## config.mk

```make
export PLATFORM = asap7
export DESIGN_NAME = lcd_frame_scheduler
export DESIGN_NICKNAME = d
export VERILOG_FILES = /design/src/rtl/lcd_frame_scheduler.sv
export SDC_FILE = /design/constraint.sdc
export NUM_CORES = 1
export LEC_CHECK = 0
export CAP_MARGIN = 20
export CORE_ASPECT_RATIO = 1.75
export CORE_MARGIN = 1.5
export CORE_UTILIZATION = 52
export CORNER = TC
export DETAILED_ROUTE_END_ITERATION = 10
export DONT_BUFFER_PORTS = 1
export HOLD_SLACK_MARGIN = 2.0
export PLACE_DENSITY_LB_ADDON = 0.15
export SLEW_MARGIN = 0
export SYNTH_ARGS = -nofsm -noshare
export SYNTH_HDL_FRONTEND = slang
export SYNTH_SLANG_ARGS = --single-unit
```

## constraint.sdc

```tcl
# times in ps, capacitances in fF
create_clock -name clk -period 580 [get_ports clk]
set_input_delay 116 -clock clk [delete_from_list [all_inputs] [get_ports clk]]
set_output_delay 116 -clock clk [all_outputs]
set_load 5 [all_outputs]
```

## src/rtl/lcd_frame_scheduler.sv

```systemverilog
`default_nettype none
// ============================================================================
//  Module      : lcd_frame_scheduler
//  Description : Front-end for the HD44780 4-bit character driver. Holds the
//                4x16 character frame buffer, arbitrates round-robin writes
//                from two requesters, tracks buffer changes, and fires the
//                driver's print trigger once the driver is idle.
//                Optional feature macro: LCD_SCHED_PERIODIC_EN (forces a
//                re-print after REFRESH_PERIOD idle cycles).
//  Revision    : 1.0 - initial release
// ============================================================================
module lcd_frame_scheduler #(
    parameter int MAX_BURST      = 16,
    parameter int ACK_TIMEOUT    = 8,
    parameter int REFRESH_PERIOD = 250000
) (
    input  logic       clk,
    input  logic       rst,
    input  logic       a_req,
    input  logic [5:0] a_addr,
    input  logic [7:0] a_data,
    output logic       a_gnt,
    input  logic       b_req,
    input  logic [5:0] b_addr,
    input  logic [7:0] b_data,
    output logic       b_gnt,
    input  logic       lcd_busy,
    output logic       lcd_trg,
    input  logic [5:0] lcd_addr,
    output logic [7:0] lcd_data,
    output logic       dirty
);

    localparam int BURST_W = $clog2(MAX_BURST + 1);
    localparam int ACK_W   = $clog2(ACK_TIMEOUT + 1);

    localparam logic [7:0]         c_SPACE     = 8'h20;
    localparam logic [BURST_W-1:0] c_BURST_MAX = BURST_W'(MAX_BURST);
    localparam logic [ACK_W-1:0]   c_ACK_LAST  = ACK_W'(ACK_TIMEOUT - 1);

    typedef enum logic [1:0] {
        S_IDLE = 2'd0,
        S_TRIG = 2'd1,
        S_ACK  = 2'd2,
        S_DONE = 2'd3
    } state_t;

    state_t               state_q, state_d;
    logic [7:0]           mem_q [64];
    logic [7:0]           mem_d [64];
    logic                 last_b_q, last_b_d;   // 1: B held the most recent grant
    logic [BURST_W-1:0]   burst_q, burst_d;
    logic [ACK_W-1:0]     ack_cnt_q, ack_cnt_d;
    logic                 dirty_q, dirty_d;
    logic                 trg_q, trg_d;

    logic                 w_grant_ok;
    logic                 w_go_trig;
    logic                 w_we;
    logic [5:0]           w_waddr;
    logic [7:0]           w_wdata;
    logic                 w_refresh;

    // Grant arbitration and the IDLE->TRIG decision; grants are masked in reset
    always_comb begin
        w_grant_ok = rst && (state_q == S_IDLE) && !lcd_busy && (burst_q < c_BURST_MAX);
        a_gnt      = w_grant_ok && a_req && (!b_req || last_b_q);
        b_gnt      = w_grant_ok && b_req && (!a_req || !last_b_q);
        w_we       = a_gnt || b_gnt;
        w_waddr    = a_gnt ? a_addr : b_addr;
        w_wdata    = a_gnt ? a_data : b_data;
        // A pending write outranks printing until the burst limit is hit
        w_go_trig  = (state_q == S_IDLE) && dirty_q && !lcd_busy &&
                     ((!a_req && !b_req) || (burst_q == c_BURST_MAX));
    end

`ifdef LCD_SCHED_PERIODIC_EN
    localparam int IDLE_W = (REFRESH_PERIOD > 1) ? $clog2(REFRESH_PERIOD) : 1;
    localparam logic [IDLE_W-1:0] c_IDLE_LAST = IDLE_W'(REFRESH_PERIOD - 1);

    logic [IDLE_W-1:0] idle_cnt_q, idle_cnt_d;

    // Idle-time counter; wraps and flags a refresh every REFRESH_PERIOD idle cycles
    always_comb begin
        idle_cnt_d = '0;
        w_refresh  = 1'b0;
        if ((state_q == S_IDLE) && !w_go_trig) begin
            if (idle_cnt_q == c_IDLE_LAST) begin
                w_refresh = 1'b1;
            end else begin
                idle_cnt_d = idle_cnt_q + 1'b1;
            end
        end
    end

    // Idle counter register
    always_ff @(posedge clk or negedge rst) begin
        if (!rst) begin
            idle_cnt_q <= '0;
        end else begin
            idle_cnt_q <= idle_cnt_d;
        end
    end
`else
    // Periodic refresh is compiled out; the period value has no effect
    assign w_refresh = (REFRESH_PERIOD < 0);
`endif

    // Print-pass FSM next state, dirty tracking, burst and ack-timeout counters
    always_comb begin
        state_d   = state_q;
        dirty_d   = dirty_q;
        trg_d     = 1'b0;
        burst_d   = burst_q;
        ack_cnt_d = ack_cnt_q;
        last_b_d  = last_b_q;

        if (w_we) begin
            dirty_d  = 1'b1;
            last_b_d = b_gnt;
            if (burst_q < c_BURST_MAX) begin
                burst_d = burst_q + 1'b1;
            end
        end
        if (w_refresh) begin
            dirty_d = 1'b1;
        end

        case (state_q)
            S_IDLE: begin
                if (w_go_trig) begin
                    state_d = S_TRIG;
                    trg_d   = 1'b1;
                    burst_d = '0;
                end
            end
            S_TRIG: begin
                dirty_d   = 1'b0;
                ack_cnt_d = '0;
                state_d   = S_ACK;
            end
            S_ACK: begin
                if (lcd_busy) begin
                    state_d = S_DONE;
                end else if (ack_cnt_q == c_ACK_LAST) begin
                    // Driver never answered: keep the content pending and retry
                    dirty_d = 1'b1;
                    state_d = S_IDLE;
                end else begin
                    ack_cnt_d = ack_cnt_q + 1'b1;
                end
            end
            S_DONE: begin
                if (!lcd_busy) begin
                    state_d = S_IDLE;
                end
            end
            default: state_d = S_IDLE;
        endcase
    end

    // Frame buffer write port
    always_comb begin
        mem_d = mem_q;
        if (w_we) begin
            mem_d[w_waddr] = w_wdata;
        end
    end

    // Control registers
    always_ff @(posedge clk or negedge rst) begin
        if (!rst) begin
            state_q   <= S_IDLE;
            dirty_q   <= 1'b1;
            trg_q     <= 1'b0;
            burst_q   <= '0;
            ack_cnt_q <= '0;
            last_b_q  <= 1'b1;
        end else begin
            state_q   <= state_d;
            dirty_q   <= dirty_d;
            trg_q     <= trg_d;
            burst_q   <= burst_d;
            ack_cnt_q <= ack_cnt_d;
            last_b_q  <= last_b_d;
        end
    end

    // Frame buffer storage; reset clears the screen to spaces
    always_ff @(posedge clk or negedge rst) begin
        if (!rst) begin
            for (int i = 0; i < 64; i++) begin
                mem_q[i] <= c_SPACE;
            end
        end else begin
            mem_q <= mem_d;
        end
    end

    assign lcd_trg  = trg_q;
    assign dirty    = dirty_q;
    assign lcd_data = mem_q[lcd_addr];

endmodule
`default_nettype wire
```

* Yosys cells after proc, flatten, opt, wreduce, memory -nomap -nowiden
Index checks and enable logic that the tools add are counted.
** Cells by class
- Reduce and logical (&&, ||, !) cells :: 24
- Muxes and demuxes :: 26
- Equality and inequality tests :: 10
- Bitwise logic cells :: 2
- Add/subtract/negate cells :: 2
- $lt $le $gt $ge :: 4
** Operators by type and width (count)
- $bwmux W512 :: 1
- $bmux W8 S6 :: 1
- $demux W8 S6 :: 1
- $mux W8 :: 4
- $mux W5 :: 4
- $ge A7 B7 Y1 const B :: 2
- $not A6 Y7 :: 2
- $logic_and A1 B1 Y1 :: 12
- $mux W2 :: 4
- $mux W4 :: 2
- $ne A2 B2 Y1 const B :: 4
- $pmux W2 S4 :: 1
- $pmux W4 S2 :: 1
- $lt A7 B1 Y1 const B :: 1
- $mux W6 :: 1
- $reduce_and A3 Y1 :: 2
- $add A5 B1 Y5 const B :: 1
- $eq A5 B5 Y1 const B :: 1
- $lt A5 B5 Y1 const B :: 1
- $mux W1 :: 5
- $add A4 B1 Y4 const B :: 1
- $eq A2 B2 Y1 const B :: 2
- $eq A4 B3 Y1 const B :: 1
- $logic_not A1 Y1 :: 4
- other kinds (6) :: 9
** Word-level totals
- Flip-flop bits (word level) :: 526
- Input bits :: 39
- Output and inout bits :: 12

* Logic depth before layout (Yosys ltp)
Gate-level depths: netlist of the first run.
- Depth in word-level cells :: 13
- Gate-level depth with buffers :: 9
- Gate-level depth less buffers :: 7

* Worst setup path before layout of the first run
Ideal clock, no wire load.
- Kind :: input to output
- Start point :: in lcd_addr[0]
- End point :: out lcd_data[7]
- Cell stages on the path :: 8
- Setup slack :: 85.1 ps
- Data arrival time :: 378.9 ps
- Data required time :: 464.0 ps
- Path through :: BUFx2 INVx2 BUFx2 BUFx2 OA211x2 OR5x1 AO33x2 AO21x1
** On the way
- Longest elaborated chain between the ends :: 4
** RTL lines
- from (decl) :: line 29 : input logic [5:0] lcd_addr,
- $not A6 Y7 (implied by the code) :: line 202 : assign lcd_data = mem_q[lcd_addr];
- $bmux W8 S6 :: line 202
- $mux W8 (implied by the code) (2 in series) :: line 202
- to (decl) :: line 30 : output logic [7:0] lcd_data,
Every way passes these cells. The select of a mux whose other input is x is not followed.

* Final worst setup path of the first run
Ends and elaborated chain as after synthesis.

==> results of run 1 <==
==> worst max path at each step <==
stage | start | to | slack (ps) | cells past startpoint
6_report | lcd_addr[0] | lcd_data[7] | -17 | 5
4_1_cts | rst | a_gnt | 23 | 7
3_5_place_dp | rst | mem_q[423] | -8 | 9
5_1_grt | lcd_addr[0] | lcd_data[3] | -9 | 6
2_1_floorplan | lcd_addr[0] | lcd_data[7] | 85 | 8
3_3_place_gp | rst | mem_q[451] | -2 | 10
==> sequential cells by signal, summed over array words and instances (netlist names) <==
| name | flops |
|---|---|
| dirty | 1 |
| burst_q | 5 |
| state_q | 2 |
| last_b_q | 1 |
| mem_q | 512 |
| ack_cnt_q | 4 |
| lcd_trg | 1 |
==> per-layer routing <==
metal	track usage [%]	up-vias	wire length [um]
M1	-	10800	-
M2	26.5	18300	3360
M3	32.0	2231	6780
M4	1.79	209	1120
M5	2.55	6	320
M6	0	2	1
M7	0.226	-	23
==> final cells by class <==
cell class | instances | area, um^2 | share of cell area [%]
Clock buffer | 41 | 10.3 | 2.16
Timing Repair Buffer | 234 | 31.2 | 6.53
Sequential cell | 526 | 199 | 41.7
Clock inverter | 6 | 0.671 | 0.140
Inverter | 245 | 11.0 | 2.30
Tie cell | 526 | 23.0 | 4.82
Tap cell | 278 | 8.11 | 1.70
Multi-Input combinational cell | 1892 | 194 | 40.6
==> where the power goes <==
| part | total (mW) | internal [mW] | switching, mW |
|---|---|---|---|
| sequential | 0.992 | 0.964 | 0.0287 |
| clock | 0.757 | 0.376 | 0.380 |
| combinational | 0.305 | 0.110 | 0.194 |
==> kinds of logic (layout without fill, tap and decap cells) <==
| logic type | count (synthesis) | count (layout) |
|---|---|---|
| buffers and inverters | 506 | 526 |
| flip-flops | 526 | 526 |
| AO/OA/AOI/OAI | 850 | 850 |
| XOR/XNOR | 1 | 1 |
| AND/OR/NAND/NOR | 1041 | 1041 |
| other | 1 | 526 |
==> cells in the final DEF, fill, tap and decap left out, drive strengths merged, types with 5 or more instances in the layout <==
cell type | synthesis | routed
AND2 | 24 | 24
AND3 | 536 | 536
AND4 | 6 | 6
AO21 | 31 | 31
AO33 | 15 | 15
AOI21 | 521 | 521
AOI211 | 7 | 7
BUF | 261 | 275
DFFASRHQN | 526 | 526
INV | 245 | 251
NAND2 | 345 | 345
NOR2 | 12 | 12
OA21 | 12 | 12
OA211 | 233 | 233
OA33 | 5 | 5
OAI21 | 17 | 17
OR2 | 16 | 16
OR3 | 18 | 18
OR4 | 35 | 35
OR5 | 44 | 44
TIEHI | 1 | 526
==> stage by stage <==
stage	area, um^2	std cells	TNS (ps)	worst slack (ps)	hold WS (ps)
after detailed placement	462	3683	-303	-8.05	57.5
after CTS	473	3731	0	22.7	7.56
after floorplan	447	3450	0	85.1	55.1
after global routing	478	3748	-28.5	-9.31	7.74
after global placement	462	3683	-10.7	-2.13	56.5
final	478	3748	-70.1	-17.0	13.7
==> repair_timing <==
item	in CTS	in global routing
endpoints found under the hold margin	58	0
setup buffers	0	7
hold buffers	1	0
setup endpoints to repair	0	482
==> run_results.csv, run 1 <==
group,metric,value,unit
die,fp-row-count,139,
pwr,leakagePower,410,nW
timing,fin_crit,597,ps
setup_path,rrSetupSlack,177,ps
yosys,netlist_area,425,um^2
grt,grt_usage,13.1,%
setup_path,cp_slowest_cell,"OA211x2",
die,design.core.area,809,um^2
setup_path,worstSetupStartpointType,"input port",
pwr,p_per_area,4300,mW/mm^2
pwr,power,2.05,mW
die,die_x,24.6,um
run_status,status,"finished, violations left",
grt,grt_overflow,0,
yosys,async_reset_ff_share,100,%
hold_path,hold_class,"input port to register",
die,io_pins,51,
yosys,synthXorXnorAreaFrac,0.0378,%
setup_path,cp_cell_sequence,"BUFx24, OA211x2, OR5x1, AO33x2, AO21x2",
yosys,synth_warnings,1,
place,gp_congestion,0.628,
route,drcViolationCount,0,
clocking,cts_tree,"built",
yosys,synthAdderAreaFrac,0,%
final_layout,area_growth,12.5,%
yosys,ys_ff_latch,526,
yosys,yosysTopAreaCellShare,47.0,%
pwr,ir_drop,0.00364,V
yosys,ys_seq_area_share,47.0,%
setup_path,cp.arrival,481,ps
final_layout,fin_util,59.1,%
yosys,synth_compound_area_share,23.5,%
yosys,synthCells,2925,
yosys,synthTopCellsByCount,"AND3x1 (536), DFFASRHQNx1 (526), AOI21x1 (521), NAND2x1 (330), INVx1 (240)",
timing,skew,13.3,ps
final_layout,nFillCells,4160,
setup_path,worstSetupPathType,"input port to primary output",
clocking,clkSinkCount,526,
timing,fin_ws,-17.0,ps
timing,finalMaxSlewViolations,51,
setup_path,worstRegToRegCells,7,
clocking,h-tree-depth,1,
final_layout,nets,3491,
grt,grt_pass1_wl,16600,um
setup_path,rr_startpoint,"last_b_q",
timing,setup_viol,8,
die,die_area,0.00100,mm^2
run_status,violations,"slew limit, setup timing",
setup_path,critPathRequiredTime,464,ps
place,io_buffers,0,
yosys,syn_area_per_cell,0.145,um^2
route,drt_iter0_drc,861,
yosys,ys_types,44,
yosys,synth_comb_area_leader,"compound AO/OA/AOI/OAI gates",
yosys,ys.flop_type,"DFFASRHQNx1",
yosys,synth.most_common_cell,"AND3x1",
yosys,synth_area_leaders,"DFFASRHQNx1 (47%), AOI21x1 (14%), AND3x1 (11%), NAND2x1 (6.8%), OA211x2 (6.4%)",
clocking,clk_latency,105,ps
timing,max_freq,1.68,GHz
die,die_h,40.8,um
route,drtPass1Iterations,4,
clocking,path_clk_slew,19,ps
setup_path,cp-end-kind,"primary output",
die,start_util,52.5,%
timing,post-route-period-util,103,%
yosys,synth-simple-area-share,22.2,%
grt,grt_pass1_vias,27400,
setup_path,path_buf_inv,1,
hold_path,hold_depth,1,
final_layout,drive_gt1_share,17.8,%
final_layout,n_antenna_cell,0,
timing,worst_pin_slew,332,ps
grt,grt_max_degree,358,
place,dp_hpwl,8020,um
route,via_count,31500,
setup_path,cp_max_fo,135,
hold_path,worstHoldStart,"lcd_busy",
flow_run,max_cap_violations,0,
clocking,numCtsBuffers,27,
setup_path,path_delay_family,"compound AO/OA/AOI/OAI gates",
timing,hold_violations,0,
route,wl_per_cell,3.10,um
setup_path,critical-path-max-stage-delay,81,ps
yosys,yosys.area.top_type,"DFFASRHQNx1",
clocking,root_buffer,"BUFx8",
timing,maxSlewHeadroom,-3.89,%
route,viasPerCell,8.41,
setup_path,r2r_end,"mem_q[71]",
route,detail-route-antenna-nets,0,
hold_path,holdPathEnd,"state_q[0]",
route,routed_wirelength,11600,um
clocking,cts_buffer_depth,3,
Power figures use the tool's default switching activity.
==> inputs of run 2 (changes only) <==
--- a/config.mk
+++ b/config.mk
@@ -14,6 +14,7 @@
 export DONT_BUFFER_PORTS = 1
 export HOLD_SLACK_MARGIN = 2.0
 export PLACE_DENSITY_LB_ADDON = 0.15
+export RECOVER_POWER = 100
 export SLEW_MARGIN = 0
 export SYNTH_ARGS = -nofsm -noshare
 export SYNTH_HDL_FRONTEND = slang
==> run 2 against run 1 <==
Compared with the run above:
- the run ends with capacitance limit, slew limit, setup timing unresolved
- via count shrank 0.21%
- die area unchanged
- non-clock buffer count unchanged
- critical path depth is the same
- critical path type unchanged
==> run_results.csv, run 2 (synthesized netlist as in run 1, its figures left out) <==
group,metric,value,unit
clocking,path_clk_slew,17,ps
clocking,cts_tree,"built",
setup_path,path_depth,5,
final_layout,fin_util,58.3,%
pwr,netSwitchingFraction,29.3,%
pwr,internal_power,1.44,mW
timing,hold_slack,14.5,ps
setup_path,critPathRequiredTime,464,ps
pwr,leakagePower,393,nW
route,viasPerCell,8.39,
grt,grt_usage,13.1,%
place,place_ws,-8.05,ps
final_layout,nFillCells,4227,
final_layout,area_growth,11.0,%
die,start_util,52.5,%
hold_path,hold_depth,1,
route,routed_wirelength,11600,um
route,drt_iter0_drc,927,
clocking,numCtsBuffers,27,
die,io_pins,51,
final_layout,nets,3491,
flow_run,max_cap_violations,1,
setup_path,worstRegToRegCells,9,
grt,grt_overflow,0,
die,die_x,24.6,um
final_layout,drive_gt1_share,17.4,%
grt,grt_max_degree,358,
run_status,status,"finished, violations left",
pwr,p_sw,0.600,mW
route,wl_per_cell,3.10,um
timing,fin_ws,-23.5,ps
setup_path,critical-path-max-stage-delay,70,ps
timing,skew,12.9,ps
place,io_buffers,0,
die,die_h,40.8,um
timing,max_freq,1.66,GHz
setup_path,rrSetupSlack,131,ps
clocking,h-tree-depth,1,
grt,grt_pass1_wl,16600,um
timing,post-route-period-util,104,%
route,via_count,31500,
clocking,root_buffer,"BUFx8",
route,drtPass1Iterations,4,
run_status,violations,"capacitance limit, slew limit, setup timing",
setup_path,cp_slowest_cell,"BUFx16f",
grt,grt_pass1_vias,27400,
die,design.core.area,809,um^2
final_layout,largest_reg_flops,512,
route,detail-route-antenna-nets,0,
final_layout,top_register,"mem_q",
timing,finalMaxSlewViolations,237,
place,dpl_cell_area,462,um^2
final_layout,finalNonFillerCells,3748,
pwr,power.share.sequential,48.7,%
final_layout,largestRegisters,"mem_q: 512 flops, burst_q: 5 flops, ack_cnt_q: 4 flops",
setup_path,cp.arrival,488,ps
final_layout,layout_commonest_cell,"AND3x1",
place,dp_hpwl,8020,um
setup_path,path_delay_family,"compound AO/OA/AOI/OAI gates",
die,die_area,0.00100,mm^2
setup_path,worstSetupStartpointType,"input port",
timing,fin_setup_tns,-106,ps
hold_path,hold_class,"input port to register",
timing,fin_crit,604,ps
route,drcViolationCount,0,
die,fp-row-count,139,
pwr,p_per_area,4340,mW/mm^2
setup_path,path_buf_inv,1,
pwr,p_clk_share,37.0,%
place,gp_congestion,0.628,
pwr,ir_drop,0.00341,V
timing,setup_viol,7,
clocking,clk_latency,105,ps
setup_path,cp_cell_sequence,"BUFx16f, OA211x2, OR5x1, AO33x2, AO21x1",
final_layout,most-common-layout-cells,"AND3x1 (536), DFFASRHQNx1 (526), TIEHIx1 (526)",
timing,hold_violations,0,
final_layout,final_area,471,um^2
timing,maxSlewHeadroom,-173,%
clocking,cts_buffer_depth,3,
setup_path,cp-end-kind,"primary output",
setup_path,worstSetupPathType,"input port to primary output",
pwr,p_comb_share,14.4,%
pwr,power,2.05,mW
setup_path,cp_max_fo,89,
place,dp.cells,3683,
final_layout,n_antenna_cell,0,
clocking,clkSinkCount,526,
timing,worst_pin_slew,873,ps
run 2: cell types whose count changed in the layout (fill, tap and decap cells not counted), moves of 3 or more:
cell     delta
BUFx24      -3
BUFx6f     -40
NAND2x1    +12
BUFx3      -28
BUFx2      +76
NAND2x2    -12
BUFx16f     -4
run 2: power by group through the flow:
stage / Clock, mW / Combinational (mW) / Sequential (mW)
floorplan: 0 / 0.228 / 1.01
CTS: 0.754 / 0.278 / 0.993
detailed placement: 0 / 0.274 / 1.02
finish: 0.756 / 0.294 / 0.995
global placement: 0 / 0.272 / 1.02
global route: 0.781 / 0.304 / 0.995
run 2: cell type report:
cell class                      instances  area [um^2]  area share [%]
Multi-Input combinational cell       1892          193            41.0
Timing Repair Buffer                  234         25.7            5.44
Inverter                              245         11.0            2.33
Tap cell                              278         8.11            1.72
Clock buffer                           41         10.3            2.19
Tie cell                              526         23.0            4.88
Clock inverter                          6        0.671           0.142
Sequential cell                       526          199            42.3
run 2: timing repair:
item                                   4_1_cts  5_1_grt
endpoints found under the hold margin       58        0
setup buffers                                0        7
hold buffers                                 1        0
setup endpoints to repair                    0      482
run 2: metal layers:
metal | routed length, um | part of all wire, % | up-vias | global-route usage [%]
M7 | 23 | 0.20 | - | 0.226
M5 | 322 | 2.8 | 2 | 2.55
M4 | 1120 | 9.6 | 187 | 1.79
M3 | 6780 | 58 | 2190 | 32.0
M2 | 3370 | 29 | 18300 | 26.5
M1 | - | - | 10800 | -
M6 | 0 | 0 | 2 | 0
run 2: final timing paths:
check / startpoint / endpoint
hold reg to reg: mem_q[338] / mem_q[338]
max in group asynchronous: rst / mem_q[317]
setup reg to reg: state_q[1] / mem_q[148]
setup / recovery: lcd_addr[0] / lcd_data[7]
min in group asynchronous: rst / mem_q[114]
hold / removal: lcd_busy / state_q[0]
